`src/rtl/fetch_unit_pkg.sv`:
```
// Shared CPU types for the fetch stage: word type, fetch FSM states, NOP encoding.
// Latency: n/a (types and constants only).
// Backpressure: n/a.
package cpu_types_pkg;

  typedef logic [31:0] word_t;

  typedef enum logic [1:0] {
    RUN    = 2'd0,
    WAIT   = 2'd1,
    HALTED = 2'd2
  } fetch_state_t;

  // sll $0,$0,0 -- the canonical bubble instruction
  localparam word_t NOP_INSTR = 32'h0000_0000;
  localparam word_t PC_STEP   = 32'd4;

endpackage

```
`src/rtl/fetch_unit_if.sv`:
```
// Bundles the icache, hazard/redirect and IF/ID signals of the fetch stage.
// Latency: n/a (wiring only).
// Backpressure: stall from the hazard unit, ihit from the icache. Optional FETCH_PERF_EN adds counters.
interface fetch_unit_if;
  import cpu_types_pkg::*;

  logic  ihit;
  word_t iload;
  logic  iREN;
  word_t iaddr;
  logic  stall;
  logic  redirect;
  word_t redirect_pc;
  logic  halt_in;
  word_t instr;
  word_t npc;
  logic  valid;
  logic  halted;
`ifdef FETCH_PERF_EN
  word_t fetch_cnt;
  word_t miss_cyc;
`endif

`ifdef FETCH_PERF_EN
  modport master (
    input  ihit, iload, stall, redirect, redirect_pc, halt_in,
    output iREN, iaddr, instr, npc, valid, halted, fetch_cnt, miss_cyc
  );
  modport slave (
    output ihit, iload, stall, redirect, redirect_pc, halt_in,
    input  iREN, iaddr, instr, npc, valid, halted, fetch_cnt, miss_cyc
  );
`else
  modport master (
    input  ihit, iload, stall, redirect, redirect_pc, halt_in,
    output iREN, iaddr, instr, npc, valid, halted
  );
  modport slave (
    output ihit, iload, stall, redirect, redirect_pc, halt_in,
    input  iREN, iaddr, instr, npc, valid, halted
  );
`endif

endinterface

```
`src/rtl/fetch_unit_if_id_reg.sv`:
```
// IF/ID pipeline latch: captures instr/npc on load, writes a bubble on flush.
// Latency: 1 cycle from load/flush to outputs.
// Backpressure: neither load nor flush holds the current contents; flush beats load.
module if_id_reg
  import cpu_types_pkg::*;
(
  input  logic  CLK,
  input  logic  nRST,
  input  logic  load,
  input  logic  flush,
  input  word_t instr_in,
  input  word_t npc_in,
  output word_t instr,
  output word_t npc,
  output logic  valid
);

  // Latch update: reset/flush give a bubble, load captures, otherwise hold.
  always_ff @(posedge CLK) begin
    if (!nRST || flush) begin
      instr <= NOP_INSTR;
      npc   <= '0;
      valid <= 1'b0;
    end else if (load) begin
      instr <= instr_in;
      npc   <= npc_in;
      valid <= 1'b1;
    end
  end

endmodule

```
`src/rtl/fetch_unit.sv`:
```
// Fetch stage: owns the PC, the RUN/WAIT/HALTED FSM and the IF/ID load policy. Macro FETCH_PERF_EN adds counters.
// Latency: address in cycle N, instruction at IF/ID in N+1 on a hit; redirect target addressed in N+1.
// Backpressure: stall freezes PC and IF/ID (hit data dropped, refetched); a miss re-presents the PC and inserts bubbles.
module fetch_unit
  import cpu_types_pkg::*;
#(
  parameter word_t PC_INIT = 32'h0000_0000
)(
  input logic          CLK,
  input logic          nRST,
  fetch_unit_if.master bus
);

  fetch_state_t state, state_nxt;
  word_t        pc, pc_nxt;
  word_t        pc_plus4;
  logic         ifid_load;
  logic         ifid_flush;

  assign pc_plus4 = pc + PC_STEP;  // 32-bit modulo wrap is intended

  // PC and FSM state register.
  always_ff @(posedge CLK) begin
    if (!nRST) begin
      pc    <= PC_INIT;
      state <= RUN;
    end else begin
      pc    <= pc_nxt;
      state <= state_nxt;
    end
  end

  // Priority: redirect > halt (unstalled) > stall > hit > miss; HALTED ignores everything.
  always_comb begin
    state_nxt  = state;
    pc_nxt     = pc;
    ifid_load  = 1'b0;
    ifid_flush = 1'b0;
    if (state == HALTED) begin
      ifid_flush = 1'b1;
    end else if (bus.redirect) begin
      pc_nxt     = {bus.redirect_pc[31:2], 2'b00};
      ifid_flush = 1'b1;
      state_nxt  = RUN;  // any outstanding miss is abandoned
    end else if (bus.halt_in && !bus.stall) begin
      ifid_flush = 1'b1;
      state_nxt  = HALTED;
    end else if (bus.stall) begin
      // Hold PC and IF/ID; still track the icache so miss cycles are accounted.
      state_nxt = bus.ihit ? RUN : WAIT;
    end else if (bus.ihit) begin
      ifid_load = 1'b1;
      pc_nxt    = pc_plus4;
      state_nxt = RUN;
    end else begin
      ifid_flush = 1'b1;
      state_nxt  = WAIT;
    end
  end

  assign bus.iREN   = (state != HALTED);
  assign bus.iaddr  = pc;
  assign bus.halted = (state == HALTED);

  if_id_reg u_if_id (
    .CLK      (CLK),
    .nRST     (nRST),
    .load     (ifid_load),
    .flush    (ifid_flush),
    .instr_in (bus.iload),
    .npc_in   (pc_plus4),
    .instr    (bus.instr),
    .npc      (bus.npc),
    .valid    (bus.valid)
  );

`ifdef FETCH_PERF_EN
  word_t fetch_cnt_q, miss_cyc_q;

  // Saturating performance counters; they stop moving once halted.
  always_ff @(posedge CLK) begin
    if (!nRST) begin
      fetch_cnt_q <= '0;
      miss_cyc_q  <= '0;
    end else if (state != HALTED) begin
      if (ifid_load && fetch_cnt_q != 32'hFFFF_FFFF)
        fetch_cnt_q <= fetch_cnt_q + 32'd1;
      if (state == WAIT && miss_cyc_q != 32'hFFFF_FFFF)
        miss_cyc_q <= miss_cyc_q + 32'd1;
    end
  end

  assign bus.fetch_cnt = fetch_cnt_q;
  assign bus.miss_cyc  = miss_cyc_q;
`endif

endmodule

```
`src/flat_wrapper.sv`:
```
// flat-port wrapper written by rule: the top's interface ports become plain ports
module fetch_unit_flat import cpu_types_pkg::*;
#(
  parameter word_t PC_INIT = 32'h0000_0000
)
  (CLK, nRST, bus_ihit, bus_iload, bus_stall, bus_redirect, bus_redirect_pc, bus_halt_in, bus_iREN, bus_iaddr, bus_instr, bus_npc, bus_valid, bus_halted);
  fetch_unit_if bus_i ();
  input logic CLK;
  input logic nRST;
  input wire logic [$bits(bus_i.ihit)-1:0] bus_ihit;
  input wire logic [$bits(bus_i.iload)-1:0] bus_iload;
  input wire logic [$bits(bus_i.stall)-1:0] bus_stall;
  input wire logic [$bits(bus_i.redirect)-1:0] bus_redirect;
  input wire logic [$bits(bus_i.redirect_pc)-1:0] bus_redirect_pc;
  input wire logic [$bits(bus_i.halt_in)-1:0] bus_halt_in;
  output wire logic [$bits(bus_i.iREN)-1:0] bus_iREN;
  output wire logic [$bits(bus_i.iaddr)-1:0] bus_iaddr;
  output wire logic [$bits(bus_i.instr)-1:0] bus_instr;
  output wire logic [$bits(bus_i.npc)-1:0] bus_npc;
  output wire logic [$bits(bus_i.valid)-1:0] bus_valid;
  output wire logic [$bits(bus_i.halted)-1:0] bus_halted;
  assign bus_i.ihit = bus_ihit;
  assign bus_i.iload = bus_iload;
  assign bus_i.stall = bus_stall;
  assign bus_i.redirect = bus_redirect;
  assign bus_i.redirect_pc = bus_redirect_pc;
  assign bus_i.halt_in = bus_halt_in;
  assign bus_iREN = bus_i.iREN;
  assign bus_iaddr = bus_i.iaddr;
  assign bus_instr = bus_i.instr;
  assign bus_npc = bus_i.npc;
  assign bus_valid = bus_i.valid;
  assign bus_halted = bus_i.halted;
  fetch_unit #(.PC_INIT(PC_INIT)) u_core (.CLK(CLK), .nRST(nRST), .bus(bus_i));
endmodule
```
`config.mk`:
```
export PLATFORM = ihp-sg13g2
export DESIGN_NAME = fetch_unit_flat
export DESIGN_NICKNAME = d
export VERILOG_FILES = /design/src/rtl/fetch_unit_pkg.sv /design/src/rtl/fetch_unit_if.sv /design/src/rtl/fetch_unit_if_id_reg.sv /design/src/rtl/fetch_unit.sv /design/src/flat_wrapper.sv
export SDC_FILE = /design/constraint.sdc
export NUM_CORES = 1
export LEC_CHECK = 0
export ABC_AREA = 1
export BUFFER_PORTS_ARGS = -buffer_cell sg13g2_buf_2
export CAP_MARGIN = 15
export CORE_MARGIN = 20
export CORE_UTILIZATION = 50
export DETAILED_ROUTE_END_ITERATION = 16
export PLACE_DENSITY = 0.85
export SLEW_MARGIN = 10
export SYNTH_ARGS = -nofsm -noshare
export SYNTH_HDL_FRONTEND = slang
export SYNTH_SLANG_ARGS = --single-unit
```
`constraint.sdc`:
```
create_clock -name CLK -period 2.6 [get_ports CLK]
set_input_delay 0.13 -clock CLK [delete_from_list [all_inputs] [get_ports CLK]]
set_output_delay 0.13 -clock CLK [all_outputs]
set_load 0.02 [all_outputs]
```
`ihp-sg13g2_excerpts/config.mk`:
```
# Some lines of ihp-sg13g2/config.mk
# A value set with ?= is a default, which the design's own settings replace.
export DONT_USE_CELLS += \
sg13g2_lgcp_1 \
sg13g2_sighold \
sg13g2_slgcp_1 \
sg13g2_dfrbp_2
export IO_PLACER_V ?= Metal2
export IO_PLACER_H ?= Metal3
export MIN_ROUTING_LAYER    ?= Metal2
export MAX_ROUTING_LAYER    ?= Metal5
```
`ihp-sg13g2_excerpts/tech.lef`:
```
# Some lines of ihp-sg13g2/lef/sg13g2_tech.lef
LAYER Metal2
  TYPE ROUTING ;
  DIRECTION VERTICAL ;
  PITCH 0.48 ;
  WIDTH 0.20 ;
END Metal2
LAYER Metal3
  TYPE ROUTING ;
  DIRECTION HORIZONTAL ;
  PITCH 0.42 ;
  WIDTH 0.20 ;
END Metal3
LAYER Metal4
  TYPE ROUTING ;
  DIRECTION VERTICAL ;
  PITCH 0.48 ;
  WIDTH 0.20 ;
END Metal4
LAYER Metal5
  TYPE ROUTING ;
  DIRECTION HORIZONTAL ;
  PITCH 0.42 ;
  WIDTH 0.20 ;
END Metal5
# Some lines of ihp-sg13g2/lef/sg13g2_stdcell.lef
SITE CoreSite
  CLASS CORE ;
  SIZE 0.48 BY 3.78 ;
END CoreSite
```
`ihp-sg13g2_excerpts/setRC.tcl`:
```
# Some lines of ihp-sg13g2/setRC.tcl
# Resistance in kohm and capacitance in pF, per um of wire. Final timing uses extracted values instead.
set_layer_rc -layer Metal2 -resistance 2.53519E-03 -capacitance 1.69121E-04
set_layer_rc -layer Metal3 -resistance 1.54329E-03 -capacitance 1.82832E-04
set_layer_rc -layer Metal4 -resistance 6.31424E-04 -capacitance 1.66454E-04
set_layer_rc -layer Metal5 -resistance 6.84051E-04 -capacitance 8.57431E-05
set_wire_rc -signal -resistance 2.07259E-03 -capacitance 1.73072E-04
set_wire_rc -clock -resistance 2.48603E-03 -capacitance 1.44812E-04
```
`ihp-sg13g2_excerpts/cells.lib`:
```
/* An excerpt, not the whole library; the values are those that the flow read. It holds, for a
   selection of cell families, the type with the most total area after synthesis of the first run.
   Some cells of the worst setup path after synthesis of the first run are included. Delay tables
   are given for some arcs of that path, cut to the rows and columns near its slews and loads. Of an
   arc's conditions, only those that set its delay on the path are kept. Further tables are
   examples, with their first few index points only. Everything else is left out. */
/* ihp-sg13g2/lib/sg13g2_stdcell_typ_1p20V_25C.lib */
library (sg13g2_stdcell_typ_1p20V_25C) {
  delay_model : table_lookup;
  capacitive_load_unit (1,pf);
  leakage_power_unit : "1pW";
  time_unit : "1ns";
  voltage_unit : "1V";
  nom_temperature : 25;
  nom_voltage : 1.2;
  operating_conditions (sg13g2_stdcell_typ_1p20V_25C) {
    process : 1;
    temperature : 25;
    voltage : 1.2;
  }
  lu_table_template (TIMING_DELAY_7x7ds1) {
    variable_1 : input_net_transition;
    variable_2 : total_output_net_capacitance;
  }
  power_lut_template (passive_POWER_7x1ds1) {
    variable_1 : input_transition_time;
  }
  cell (sg13g2_a21oi_1) {
    area : 9.072;
    cell_leakage_power : 114.477;
    pin (Y) {
      direction : "output";
      function : "!((A1*A2)+B1)";
      max_capacitance : 0.3;
      timing () {
        related_pin : "A1";
        timing_sense : negative_unate;
        timing_type : combinational;
        cell_rise (TIMING_DELAY_7x7ds1) {
          index_1 ("0.0186, 0.0966");
          index_2 ("0.001, 0.0234");
          values ( \
            "0.0469102, 0.178703", \
            "0.0726478, 0.211162" \
          );
        }
      }
    }
    pin (A1) {
      direction : "input";
      capacitance : 0.00301392;
    }
    pin (A2) {
      direction : "input";
      capacitance : 0.00304949;
    }
    pin (B1) {
      direction : "input";
      capacitance : 0.00287829;
    }
  }
  cell (sg13g2_buf_4) {
    area : 14.5152;
    pin (X) {
      direction : "output";
      function : "A";
      max_capacitance : 1.2;
      timing () {
        related_pin : "A";
        timing_sense : positive_unate;
        timing_type : combinational;
        cell_fall (TIMING_DELAY_7x7ds1) {
          index_1 ("0.0186, 0.0966, 0.174");
          index_2 ("0.001, 0.0936");
          values ( \
            "0.0624446, 0.126646", \
            "0.0998451, 0.165055", \
            "0.124525, 0.191821" \
          );
        }
      }
    }
    pin (A) {
      direction : "input";
      capacitance : 0.00370215;
    }
  }
  cell (sg13g2_dfrbpq_1) {
    area : 48.9888;
    cell_leakage_power : 510.516;
    pin (Q) {
      direction : "output";
      function : "IQ";
      max_capacitance : 0.3;
      timing () {
        related_pin : "CLK";
        timing_sense : non_unate;
        timing_type : rising_edge;
        cell_rise (TIMING_DELAY_7x7ds1) {
          index_1 ("0.0186, 0.0966");
          index_2 ("0.039, 0.0648");
          values ( \
            "0.264872, 0.336742", \
            "0.303134, 0.374646" \
          );
        }
      }
    }
    pin (CLK) {
      direction : "input";
      capacitance : 0.00276968;
      internal_power () {
        rise_power (passive_POWER_7x1ds1) {
          index_1 ("0.0186, 0.0966, 0.174");
          values ( \
            "0.0110468, 0.0106605, 0.0106869" \
          );
        }
      }
    }
    pin (D) {
      direction : "input";
      capacitance : 0.00141962;
    }
    pin (RESET_B) {
      direction : "input";
      capacitance : 0.00508666;
    }
    ff (IQ,IQN) {
      clear : "RESET_B'";
      clocked_on : "CLK";
      next_state : "D";
    }
  }
  cell (sg13g2_inv_1) {
    area : 5.4432;
    pin (Y) {
      direction : "output";
      function : "!(A)";
      max_capacitance : 0.3;
      timing () {
        related_pin : "A";
        timing_sense : negative_unate;
        timing_type : combinational;
        cell_fall (TIMING_DELAY_7x7ds1) {
          index_1 ("0.0186, 0.0966, 0.174");
          index_2 ("0.001, 0.0234");
          values ( \
            "0.0198838, 0.0721482", \
            "0.0396842, 0.11785", \
            "0.0504068, 0.151895" \
          );
        }
      }
    }
    pin (A) {
      direction : "input";
      capacitance : 0.00286745;
    }
  }
  cell (sg13g2_nand4_1) {
    area : 10.8864;
    pin (Y) {
      direction : "output";
      function : "!(A*B*C*D)";
      max_capacitance : 0.3;
      timing () {
        related_pin : "A";
        timing_sense : negative_unate;
        timing_type : combinational;
        cell_fall (TIMING_DELAY_7x7ds1) {
          index_1 ("0.0966, 0.174, 0.3294, 0.6408");
          index_2 ("0.001, 0.0234, 0.039");
          values ( \
            "0.0832838, 0.269501, 0.392465", \
            "0.101703, 0.302745, 0.426483", \
            "0.128065, 0.362824, 0.492718", \
            "0.166688, 0.458366, 0.607765" \
          );
        }
      }
    }
    pin (A) {
      direction : "input";
      capacitance : 0.00287103;
    }
    pin (B) {
      direction : "input";
      capacitance : 0.00301034;
    }
    pin (C) {
      direction : "input";
      capacitance : 0.00302907;
    }
    pin (D) {
      direction : "input";
      capacitance : 0.00299934;
    }
  }
  cell (sg13g2_nor3_2) {
    area : 16.3296;
    pin (Y) {
      direction : "output";
      function : "!(A+B+C)";
      max_capacitance : 0.6;
      timing () {
        related_pin : "C";
        timing_sense : negative_unate;
        timing_type : combinational;
        cell_rise (TIMING_DELAY_7x7ds1) {
          index_1 ("0.0186, 0.0966, 0.174, 0.3294");
          index_2 ("0.001, 0.0468");
          values ( \
            "0.0462979, 0.253526", \
            "0.0695274, 0.282839", \
            "0.0837911, 0.313448", \
            "0.103388, 0.372808" \
          );
        }
      }
    }
    pin (A) {
      direction : "input";
      capacitance : 0.00575969;
    }
    pin (B) {
      direction : "input";
      capacitance : 0.0057518;
    }
    pin (C) {
      direction : "input";
      capacitance : 0.00557185;
    }
  }
  cell (sg13g2_o21ai_1) {
    area : 9.072;
    cell_leakage_power : 126.64;
    pin (Y) {
      direction : "output";
      function : "!((A1+A2)*B1)";
      max_capacitance : 0.3;
    }
    pin (A1) {
      direction : "input";
      capacitance : 0.00337155;
    }
    pin (A2) {
      direction : "input";
      capacitance : 0.0033406;
    }
    pin (B1) {
      direction : "input";
      capacitance : 0.00320963;
    }
  }
  cell (sg13g2_xor2_1) {
    area : 14.5152;
    pin (X) {
      direction : "output";
      function : "(A^B)";
      max_capacitance : 0.3;
      timing () {
        related_pin : "B";
        timing_sense : positive_unate;
        timing_type : combinational;
        when : "!A";
        cell_rise (TIMING_DELAY_7x7ds1) {
          index_1 ("0.0966, 0.174, 0.3294");
          index_2 ("0.001, 0.0234, 0.039");
          values ( \
            "0.106176, 0.236836, 0.326459", \
            "0.127468, 0.258204, 0.347816", \
            "0.158904, 0.289961, 0.379787" \
          );
        }
      }
    }
    pin (A) {
      direction : "input";
      capacitance : 0.00574527;
    }
    pin (B) {
      direction : "input";
      capacitance : 0.00513561;
    }
  }
}
```
; Word level (Yosys, flattened, before mapping)
; Index checks and enable logic that the tools add are counted.
[op_classes]
add_sub_neg = 1
eq_ne = 4
muxes = 17
bitwise_logic = 1
n_reduce_logical = 6
[op_table]
columns = cell, count
row1 = $mux 32, 4
row2 = $add 32x3->32 const B, 1
row3 = $mux 1, 11
row4 = $mux 2, 2
row5 = $ne 2x2->1 const B, 2
row6 = $reduce_and 4->1, 1
row7 = $eq 2x2->1 const B, 1
row8 = $logic_not 1->1, 2
row9 = $ne 2x1->1 const B, 1
row10 = $reduce_bool 2->1, 1
row11 = $logic_and 1x1->1, 1
row12 = $logic_or 1x1->1, 1
row13 = $not 1->1, 1
[word_totals]
register_bits = 99
inputBits = 70
word_cells = 34

; Longest topological paths before layout
; Gate-level depths: netlist of the first run.
[logic_depth]
ltp_word = 6
mapped_depth = 13
mapped_depth_nobuf = 12

; Cells and area by module
; From an unflattened synthesis of the first run, not the netlist that was laid out.
[unflattened]
cells_unflattened = 567
area_unflattened_um2 = 9226.2
[by_module_without_submodules]
columns = module, n_inst, cells_each, area_per_inst_um2, seq_area_each_um2
row1 = if_id_reg, 1, 283, 5459.5, 3184.3
row2 = fetch_unit, 1, 284, 3766.7, 1567.6

; Worst setup path after synthesis of the first run
; Ideal clock, no wire load.
[synth_path]
path_type = flip-flop to flip-flop
start = register u_core.pc[2], in the netlist u_core.bus.iaddr[2]
end = register u_core.pc[27], in the netlist u_core.bus.iaddr[27]
setup_time_ns = 0.127
arrival_ns = 1.614
path_slack_ns = 0.859
path_stages_with_launch = 12
n_path_buf = 1
path_cell_list = dfrbpq_1 -> nand2_2 -> nor3_2 -> nand4_1 -> nor3_2 -> nand4_1 -> buf_4 -> nor3_2 -> xor2_1 -> inv_1 -> a21o_1 -> a21oi_1
[synth_via]
elab_chain_cells = 5
[synth_lines]
columns = element, line
row1 = start: declaration, fetch_unit.sv:15  ; word_t pc, pc_nxt;
row2 = start signal: assignment, fetch_unit.sv:28  ; pc <= pc_nxt;
row3 = $add 32x3->32, fetch_unit.sv:20  ; assign pc_plus4 = pc + PC_STEP;
row4 = $mux 32, fetch_unit.sv:51  ; end else if (bus.ihit) begin
row5 = $mux 32, fetch_unit.sv:48  ; end else if (bus.stall) begin
row6 = $mux 32, fetch_unit.sv:45  ; end else if (bus.halt_in && !bus.stall) begin
row7 = $mux 32, fetch_unit.sv:41  ; end else if (bus.redirect) begin
; Every way passes these cells. The select of a mux whose other input is x is not followed.
; A chain may end at the register's enable or synchronous reset.

; Final worst setup path of the first run
[layout_path]
start = register u_core.pc[2], in the netlist u_core.bus.iaddr[2]
end = register u_core.pc[28], in the netlist u_core.bus.iaddr[28]
; The elaborated chain is that of the path after synthesis.

; The excerpt's cells in the synthesized netlist of the first run
[synth_cells_by_type]
columns = cell_type, count, total_area_um2
row1 = dfrbpq_1, 95, 4653.9
row2 = a21oi_1, 104, 943.5
row3 = o21ai_1, 87, 789.3
row4 = inv_1, 92, 500.8
row5 = nor3_2, 3, 49.0
row6 = nand4_1, 4, 43.5
row7 = xor2_1, 3, 43.5
row8 = buf_4, 2, 29.0
row9 = types not in the excerpt (21), 174, 1598.5
row10 = all cells, 564, 8651.1

; Worst setup path after synthesis of the first run, arc by arc
; Ideal clock, no wire load.
[synth_path_start]
path_type = flip-flop to flip-flop
launch_clock_arrival_ns = 0.0000
[synth_path_arcs]
columns = cell_type, arc, edge_in_out, input_slew_ns, output_load_pF, cell_delay_ns, out_arrival_ns
row1 = dfrbpq_1, CLK to Q, rise to rise, 0.0000, 0.0411, 0.2615, 0.2615
row2 = nand2_2, A to Y, rise to fall, 0.1739, 0.0136, 0.1005, 0.3620
row3 = nor3_2, C to Y, fall to rise, 0.0771, 0.0136, 0.1218, 0.4838
row4 = nand4_1, A to Y, rise to fall, 0.1269, 0.0158, 0.2171, 0.7008
row5 = nor3_2, C to Y, fall to rise, 0.2128, 0.0192, 0.1842, 0.8850
row6 = nand4_1, A to Y, rise to fall, 0.1775, 0.0036, 0.1252, 1.0102
row7 = buf_4, A to X, fall to fall, 0.1013, 0.0187, 0.1139, 1.1241
row8 = nor3_2, C to Y, fall to rise, 0.0320, 0.0228, 0.1494, 1.2734
row9 = xor2_1, B to X, rise to rise, 0.1778, 0.0029, 0.1394, 1.4129
row10 = inv_1, A to Y, rise to fall, 0.0632, 0.0058, 0.0455, 1.4584
row11 = a21o_1, A1 to X, fall to fall, 0.0325, 0.0030, 0.1032, 1.5615
row12 = a21oi_1, A1 to Y, fall to rise, 0.0283, 0.0014, 0.0525, 1.6141
[synth_path_end]
arrival_ns = 1.6141
required_time_ns = 2.4734
path_slack_ns = 0.8593

==> results of run 1 <==
==> cells in the mapped netlist, drive strengths merged <==
master and instances:
a21oi 106, dfrbpq 95, inv 93, o21ai 87
nand2 49, buf 41, nor2 13, xnor2 13
a21o 12, and2 8, nand3 8, nor3 8
a221oi 7, nor2b 7, nand2b 5, nand4 4
xor2 3, and3 1, nand3b 1, or2 1
tiehi 1, tielo 1
==> worst max-delay path, cell delays in order, from the launching register on <==
cell	delay (ns)
dfrbpq_1	0.25
nand2_2	0.10
nor3_2	0.16
nand4_1	0.28
nor3_2	0.24
nand4_1	0.37
nor3_2	0.30
a21oi_1	0.15
o21ai_1	0.12
nand2b_1	0.09
a21oi_2	0.06
==> stage by stage <==
step                      power [mW]  setup WS [ns]  utilization, %
after floorplan                 2.24          0.859               -
after global placement          2.35          0.426            64.4
after detailed placement        2.36          0.322            64.4
after CTS                       3.22          0.308            70.3
after global routing            3.30         0.0985            70.4
final                           3.20          0.347            70.4
==> sequential cells by signal, indices dropped and copies added, names as in the netlist <==
| name | cells |
|---|---|
| u_core.state | 2 |
| u_core.u_if_id.instr | 32 |
| u_core.u_if_id.npc | 30 |
| u_core.u_if_id.valid | 1 |
| u_core.bus.iaddr | 30 |
==> worst max-delay path by stage <==
| stage | cells after the start | end | slack (ns) | start |
|---|---|---|---|---|
| after floorplan | 11 | u_core.bus.iaddr[27] | 0.86 | u_core.bus.iaddr[2] |
| after global placement | 10 | u_core.u_if_id.npc[31] | 0.43 | u_core.bus.iaddr[2] |
| after detailed placement | 10 | u_core.bus.iaddr[28] | 0.32 | u_core.bus.iaddr[2] |
| after CTS | 10 | u_core.u_if_id.npc[31] | 0.31 | u_core.bus.iaddr[2] |
| after global routing | 10 | u_core.bus.iaddr[28] | 0.1 | u_core.bus.iaddr[2] |
| final | 10 | u_core.bus.iaddr[28] | 0.35 | u_core.bus.iaddr[2] |
==> layer usage <==
metal | track usage [%] | wire (um) | up-vias
Metal2 | 24.9 | 11700 | 2118
Metal4 | 0.580 | 589 | 0
Metal1 | - | - | 2469
Metal3 | 14.8 | 9320 | 111
Metal5 | 0 | 0 | -
==> logic make-up after synthesis <==
| group | after synthesis | synth area share [%] |
|---|---|---|
| AOI/OAI and AO/OA | 212 | 23.3 |
| xor gates and xnor gates | 16 | 2.68 |
| buffers and inverters | 134 | 9.67 |
| DFF | 95 | 53.8 |
| other | 2 | 0.168 |
| and+or+nand+nor | 105 | 10.4 |
==> layout make-up <==
| class | instances | area (um2) | share of cell area (%) |
|---|---|---|---|
| repair buffers | 246 | 2430 | 20.5 |
| flip-flops and latches | 95 | 4650 | 39.3 |
| inverters | 93 | 508 | 4.29 |
| clock buffers | 17 | 392 | 3.31 |
| clock inverters | 1 | 5.44 | 0.0459 |
| tie cells | 99 | 719 | 6.06 |
| multi-input cells | 333 | 3150 | 26.5 |
==> power by group <==
part	switching, mW	internal [mW]
clock network	0.360	0.465
logic	0.186	0.134
registers	0.0276	2.03
total	0.573	2.63
==> what timing repair did <==
| action | in CTS | in global routing |
|---|---|---|
| setup endpoints to repair | 0 | 0 |
| hold buffers | 36 | 1 |
| resized for setup | 0 | 0 |
| endpoints found under the hold margin | 37 | 1 |
==> impl_metrics.ini, run 1 <==
[floorplan]
core_region_area_um2 = 16800
boundaryPins = 169
die_h_um = 172
die_w_um = 172
std_cell_rows = 34
die_area_um2 = 29400
start_util_pct = 51.4
nWellTaps = 0

[route]
via_count = 4698
ant_nets = 0
viasPerCell = 5.31
drc = 0
wl_um = 21600
wire_per_inst_um = 24.5
drtIter0Drc = 235
dr.pass1.iters = 4

[worst_hold_path]
holdCritStartpoint = bus_redirect_pc[9]
holdCritPathClass = input pin to flop
hold_end = u_core.bus.iaddr[9]
min_path_cells = 3

[cts]
cts_buffers = 17
insertion_delay_ns = 0.33
clk_pin_slew_ns = 0.04
ctsLongestPathBuffers = 2
htree_levels = 4
cts_sinks = 95
cts_tree = done
cts_setup_buffers = 0
cts_root_buf = buf_4

[global_routing]
grt_first_pass_wirelength_um = 32200
grt_max_degree = 17
antenna_found_initial = 0
track_usage_pct = 9.78
grt_pass1_vias = 4842
grt_overflow = 0

[yosys]
postSynthAreaPerCell_um2 = 15.3
synth_warnings = 1
ys_ff_latch = 95
synth_top_area_share_pct = 53.8
yosysTopAreaCell = dfrbpq_1
ys_seq_area_share_pct = 53.8
synth_area_leaders = dfrbpq_1 (54%), a21oi_1 (11%), o21ai_1 (9.1%), inv_1 (5.8%), nand2_1 (3.9%)
netlist_area_um2 = 8650
synth_cells = 564
yosysUniqueCellTypes = 29

[placed_design]
dp_hpwl_um = 16700
place_congestion = 0.550
post-place-cells = 829
place_area_um2 = 10900
io_buffers = 162

[final_layout]
syn2layout_area_growth_pct = 37.0
nets = 955
drive_gt1_share_pct = 22.1
fin_area_um2 = 11900
layout_commonest_cell = buf_2
fin_cells = 884
fillers = 769
antenna_cells = 0
final_cell_mix = buf_2 (165), a21oi_1 (104), dfrbpq_1 (95), tiehi (95), inv_1 (93)

[run_status]
status = complete, but fails checks
failed_checks = max-fanout violations

[job]
maxCapViolCount = 0

[timing]
slew_viol_final = 0
fin_worst_skew_ns = 0.00343
tightest_slew_ns = 0.426
post-route-period-util_pct = 86.7
drv_fanout = 1
hold_slack_ns = 0.0317
slew_headroom_pct = 83.0
fmaxAchievable_mhz = 444
min_period_ns = 2.25
finalSetupTns_ns = 0
rsz0062_at_grt = no
hold_viol_final = 0
setup_violations = 0

[worst_setup_path]
critPathKind = flop to flop
end_kind = flop
arrival_ns = 2.46
path_max_fanout = 7
r2r-start = u_core.bus.iaddr[2]
reg2regPathDepth = 10
r2r_end = u_core.bus.iaddr[28]
r2r_slack_ns = 0.35
required_ns = 2.81
cp-start-kind = flop

[pwr]
p_leak_nw = 392
p_per_area_nw_per_um2 = 270
vdd_drop_max_uv = 10200
Power figures use the tool's default switching activity.
==> inputs of run 2 (changes only) <==
==> constraint.sdc (replaced) <==
create_clock -name CLK -period 2.6 [get_ports CLK]
set_input_delay 0.52 -clock CLK [delete_from_list [all_inputs] [get_ports CLK]]
set_output_delay 0.52 -clock CLK [all_outputs]
set_load 0.02 [all_outputs]
==> impl_metrics.ini, run 2 (synthesis results as in run 1) <==
[cts]
cts_setup_buffers = 0
htree_levels = 4
cts_root_buf = buf_4
ctsLongestPathBuffers = 2
cts_sinks = 95
clk_pin_slew_ns = 0.04
cts_buffers = 17
hold_buffers = 0
cts_tree = done
insertion_delay_ns = 0.34
cts_resized = 0

[global_routing]
antenna_found_initial = 0
grt_overflow = 0
grt_max_degree = 17
track_usage_pct = 9.12
grt_pass1_vias = 4667
grt_first_pass_wirelength_um = 30200

[final_layout]
final_cell_mix = buf_2 (162), a21oi_1 (104), dfrbpq_1 (95), tiehi (95), inv_1 (93)
fin_cells = 851
largest_reg_flops = 32
fin_area_um2 = 11300
layout_commonest_cell = buf_2
drive_gt1_share_pct = 22.4
syn2layout_area_growth_pct = 30.2
fillers = 847
regMostFlops = u_core.u_if_id.instr
seqCellArea_um2 = 4650
antenna_cells = 0
fin_util_pct = 66.9
nets = 922
multi_input_area_um2 = 3150

[timing]
slew_headroom_pct = 85.4
setup_violations = 0
hold_slack_ns = 0.290
fmaxAchievable_mhz = 438
fin_worst_skew_ns = 0.00335
hold_viol_final = 0
drv_fanout = 1
finalSetupTns_ns = 0
post-route-period-util_pct = 87.7
slew_viol_final = 0
rsz0062_at_grt = no
tightest_slew_ns = 0.366
min_period_ns = 2.28

[placed_design]
place_congestion = 0.550
place_area_um2 = 10900
io_buffers = 162
post-place-cells = 833
dp_hpwl_um = 16600

[floorplan]
boundaryPins = 169
die_h_um = 172
core_region_area_um2 = 16800
die_area_um2 = 29400
nWellTaps = 0
std_cell_rows = 34
start_util_pct = 51.4
die_w_um = 172

[worst_setup_path]
arrival_ns = 2.49
required_ns = 2.81
end_kind = flop
critPathKind = flop to flop
path_max_fanout = 7
cp-start-kind = flop

[pwr]
vdd_drop_max_uv = 5200
p_per_area_nw_per_um2 = 281
comb_power_share_pct = 8.9
seqPwrFrac_pct = 65.1
internal_power_mw = 2.60
p_clk_share_pct = 26.0
power.switching_mw = 0.564
switching_share_pct = 17.8
p_leak_nw = 410

[route]
wire_per_inst_um = 23.4
drtIter0Drc = 267
drc = 0
viasPerCell = 5.29
wl_metal4_um = 369
ant_nets = 0
wl_um = 19900
dr.pass1.iters = 4
metal2_length_um = 10600
via_count = 4503
wl_metal3_um = 8960

[worst_hold_path]
holdCritPathClass = flop to flop

[job]
maxCapViolCount = 0

[run_status]
failed_checks = max-fanout violations
status = complete, but fails checks
[run 2: per-layer routing]
layer / global-route usage, % / share of wire, % / up-vias
Metal1: - / - / 2403
Metal2: 23.1 / 53 / 2011
Metal3: 14.3 / 45 / 89
Metal4: 0 / 1.9 / 0
Metal5: 0 / 0 / -
[run 2: power groups by stage]
stage	Combinational (mW)	Sequential, mW	Clock, mW
finish	0.282	2.06	0.824
global route	0.314	2.06	0.894
CTS	0.279	2.06	0.844
detailed placement	0.278	2.08	0
global placement	0.269	2.08	0
floorplan	0.143	2.10	0
[run 2: critical path, stage by stage (launching register included)]
cell and delay [ns]:
dfrbpq_1 0.26, nand2_2 0.10, nor3_2 0.16, nand4_1 0.27, nor3_2 0.25, nand4_1 0.38, nor3_2 0.31, nand4_1 0.19
nand3_1 0.09, nand2_1 0.07, a21oi_2 0.06
[run 2: path summary, 6_finish.rpt]
kind	from	end	slack (ns)	depth (start not counted)
min reg2reg	u_core.u_if_id.npc[4]	u_core.u_if_id.npc[4]	0.29	2
max	u_core.bus.iaddr[2]	u_core.bus.iaddr[31]	0.32	10
min	u_core.u_if_id.npc[4]	u_core.u_if_id.npc[4]	0.29	2
max reg2reg	u_core.bus.iaddr[2]	u_core.bus.iaddr[31]	0.32	10
[run 2: area by class of cell]
class,count,share of cell area (%)
Sequential cell,95,41.3
Multi-Input combinational cell,333,27.9
Timing Repair Buffer,213,16.3
Tie cell,99,6.38
Inverter,93,4.51
Clock buffer,17,3.48
Clock inverter,1,0.0483
[run 2: through the flow]
stage               total power [mW]  setup slack, ns
floorplan                       2.24            0.859
global placement                2.35            0.416
detailed placement              2.36            0.327
CTS                             3.18            0.309
global route                    3.27           0.0353
finish                          3.16            0.319
==> inputs of run 3 (changes only) <==
- CORE_MARGIN: 20 -> unset
==> impl_metrics.ini, run 3 (synthesis results as in run 1) <==
[timing]
slew_headroom_pct = 88.9
tightest_slew_ns = 0.279
min_period_ns = 2.14
fmaxAchievable_mhz = 468
post-route-period-util_pct = 82.1
fin_worst_skew_ns = 0.00390
slew_viol_final = 0
setup_violations = 0
drv_fanout = 1
rsz0062_at_grt = no
finalSetupTns_ns = 0
hold_viol_final = 0

[worst_setup_path]
path_max_fanout = 7
cp-start-kind = flop
arrival_ns = 2.34
end_kind = flop
critPathKind = flop to flop
r2r_slack_ns = 0.46
crit_path_end = u_core.bus.iaddr[31]
r2r_end = u_core.bus.iaddr[31]
critPathLaunch = u_core.bus.iaddr[2]
required_ns = 2.81
reg2regPathDepth = 11
r2r-start = u_core.bus.iaddr[2]

[global_routing]
antenna_found_initial = 0
grt_overflow = 0
grt_pass1_vias = 4606
grt_max_degree = 17
track_usage_pct = 9.60
grt_first_pass_wirelength_um = 30700

[floorplan]
die_h_um = 167
nWellTaps = 0
die_w_um = 167
die_area_um2 = 27700
start_util_pct = 51.4
std_cell_rows = 34
core_region_area_um2 = 16800
boundaryPins = 169

[placed_design]
dp_hpwl_um = 16100
place_area_um2 = 10900
io_buffers = 162
place_congestion = 0.571

[route]
wire_per_inst_um = 23.0
viasPerCell = 5.30
wl_um = 19600
via_count = 4511
ant_nets = 0
dr.pass1.iters = 4
drtIter0Drc = 307
drc = 0

[final_layout]
drive_gt1_share_pct = 22.6
layout_commonest_cell = buf_2
nets = 922
antenna_cells = 0
regMostFlops = u_core.u_if_id.instr
fin_area_um2 = 11300
syn2layout_area_growth_pct = 30.3
largest_reg_flops = 32
final_cell_mix = buf_2 (162), a21oi_1 (104), dfrbpq_1 (95), tiehi (95), inv_1 (93)

[run_status]
failed_checks = max-fanout violations
status = complete, but fails checks

[cts]
insertion_delay_ns = 0.33
cts_tree = done
ctsLongestPathBuffers = 2
cts_buffers = 17
cts_sinks = 95
htree_levels = 4
cts_root_buf = buf_4
clk_pin_slew_ns = 0.04

[pwr]
p_leak_nw = 406
power.total_mw = 3.15
p_per_area_nw_per_um2 = 280
vdd_drop_max_uv = 4640

[job]
maxCapViolCount = 0

[worst_hold_path]
holdCritPathClass = flop to flop
min_path_cells = 2
## run 3: layout make-up
type / count / area, um2
fillers: 857 / 5570
flip-flops and latches: 95 / 4650
multi-input cells: 333 / 3150
repair buffers: 213 / 1850
tie cells: 99 / 719
inverters: 93 / 508
clock buffers: 17 / 392
clock inverters: 1 / 5.44
## run 3: worst min-delay path by stage
stage,start,end,slack [ns]
6_report,u_core.u_if_id.npc[3],u_core.u_if_id.npc[3],0.29
5_1_grt,bus_ihit,u_core.state[0],0.29
4_1_cts,u_core.u_if_id.npc[4],u_core.u_if_id.npc[4],0.30
3_5_place_dp,u_core.u_if_id.npc[4],u_core.u_if_id.npc[4],0.28
3_3_place_gp,u_core.u_if_id.npc[4],u_core.u_if_id.npc[4],0.28
2_1_floorplan,u_core.u_if_id.npc[3],u_core.u_if_id.npc[3],0.33
## run 3: where the power goes
group | switching, mW | total (mW) | internal [mW]
Sequential | 0.0279 | 2.06 | 2.03
Combinational | 0.176 | 0.280 | 0.104
Clock | 0.350 | 0.815 | 0.465
Total | 0.553 | 3.15 | 2.60
## run 3: timing repair
| action | 4_1_cts | 5_1_grt |
|---|---|---|
| hold buffers | 0 | 0 |
| endpoints found under the setup margin | 0 | 4 |
| setup buffers | 0 | 2 |
| gates resized for setup | 0 | 0 |
## run 3: stage by stage
stage	utilization (%)	hold WS, ns	instances	setup slack [ns]
5_1_grt	66.9	0.289	851	0.279
3_3_place_gp	64.4	0.276	831	0.424
2_1_floorplan	-	0.325	661	0.859
3_5_place_dp	64.4	0.285	831	0.225
6_report	66.9	0.292	851	0.465
4_1_cts	66.8	0.296	849	0.209
## run 3: worst max-delay path, cell delays in order, from the launching register on
cell and delay [ns]:
dfrbpq_1 0.26, nand2_2 0.11, nor3_2 0.16, nand4_1 0.28
nor3_2 0.27, nand4_1 0.17, buf_4 0.13, nor3_2 0.21
nand4_1 0.20, nand3_1 0.09, nand2_1 0.07, a21oi_2 0.07
## run 3: metal layers
| metal | track usage, % | share of wire (%) | wire [um] |
|---|---|---|---|
| Metal2 | 24.3 | 53 | 10300 |
| Metal4 | 0.196 | 2.6 | 516 |
| Metal5 | 0 | 0 | 0 |
| Metal3 | 15.0 | 45 | 8770 |
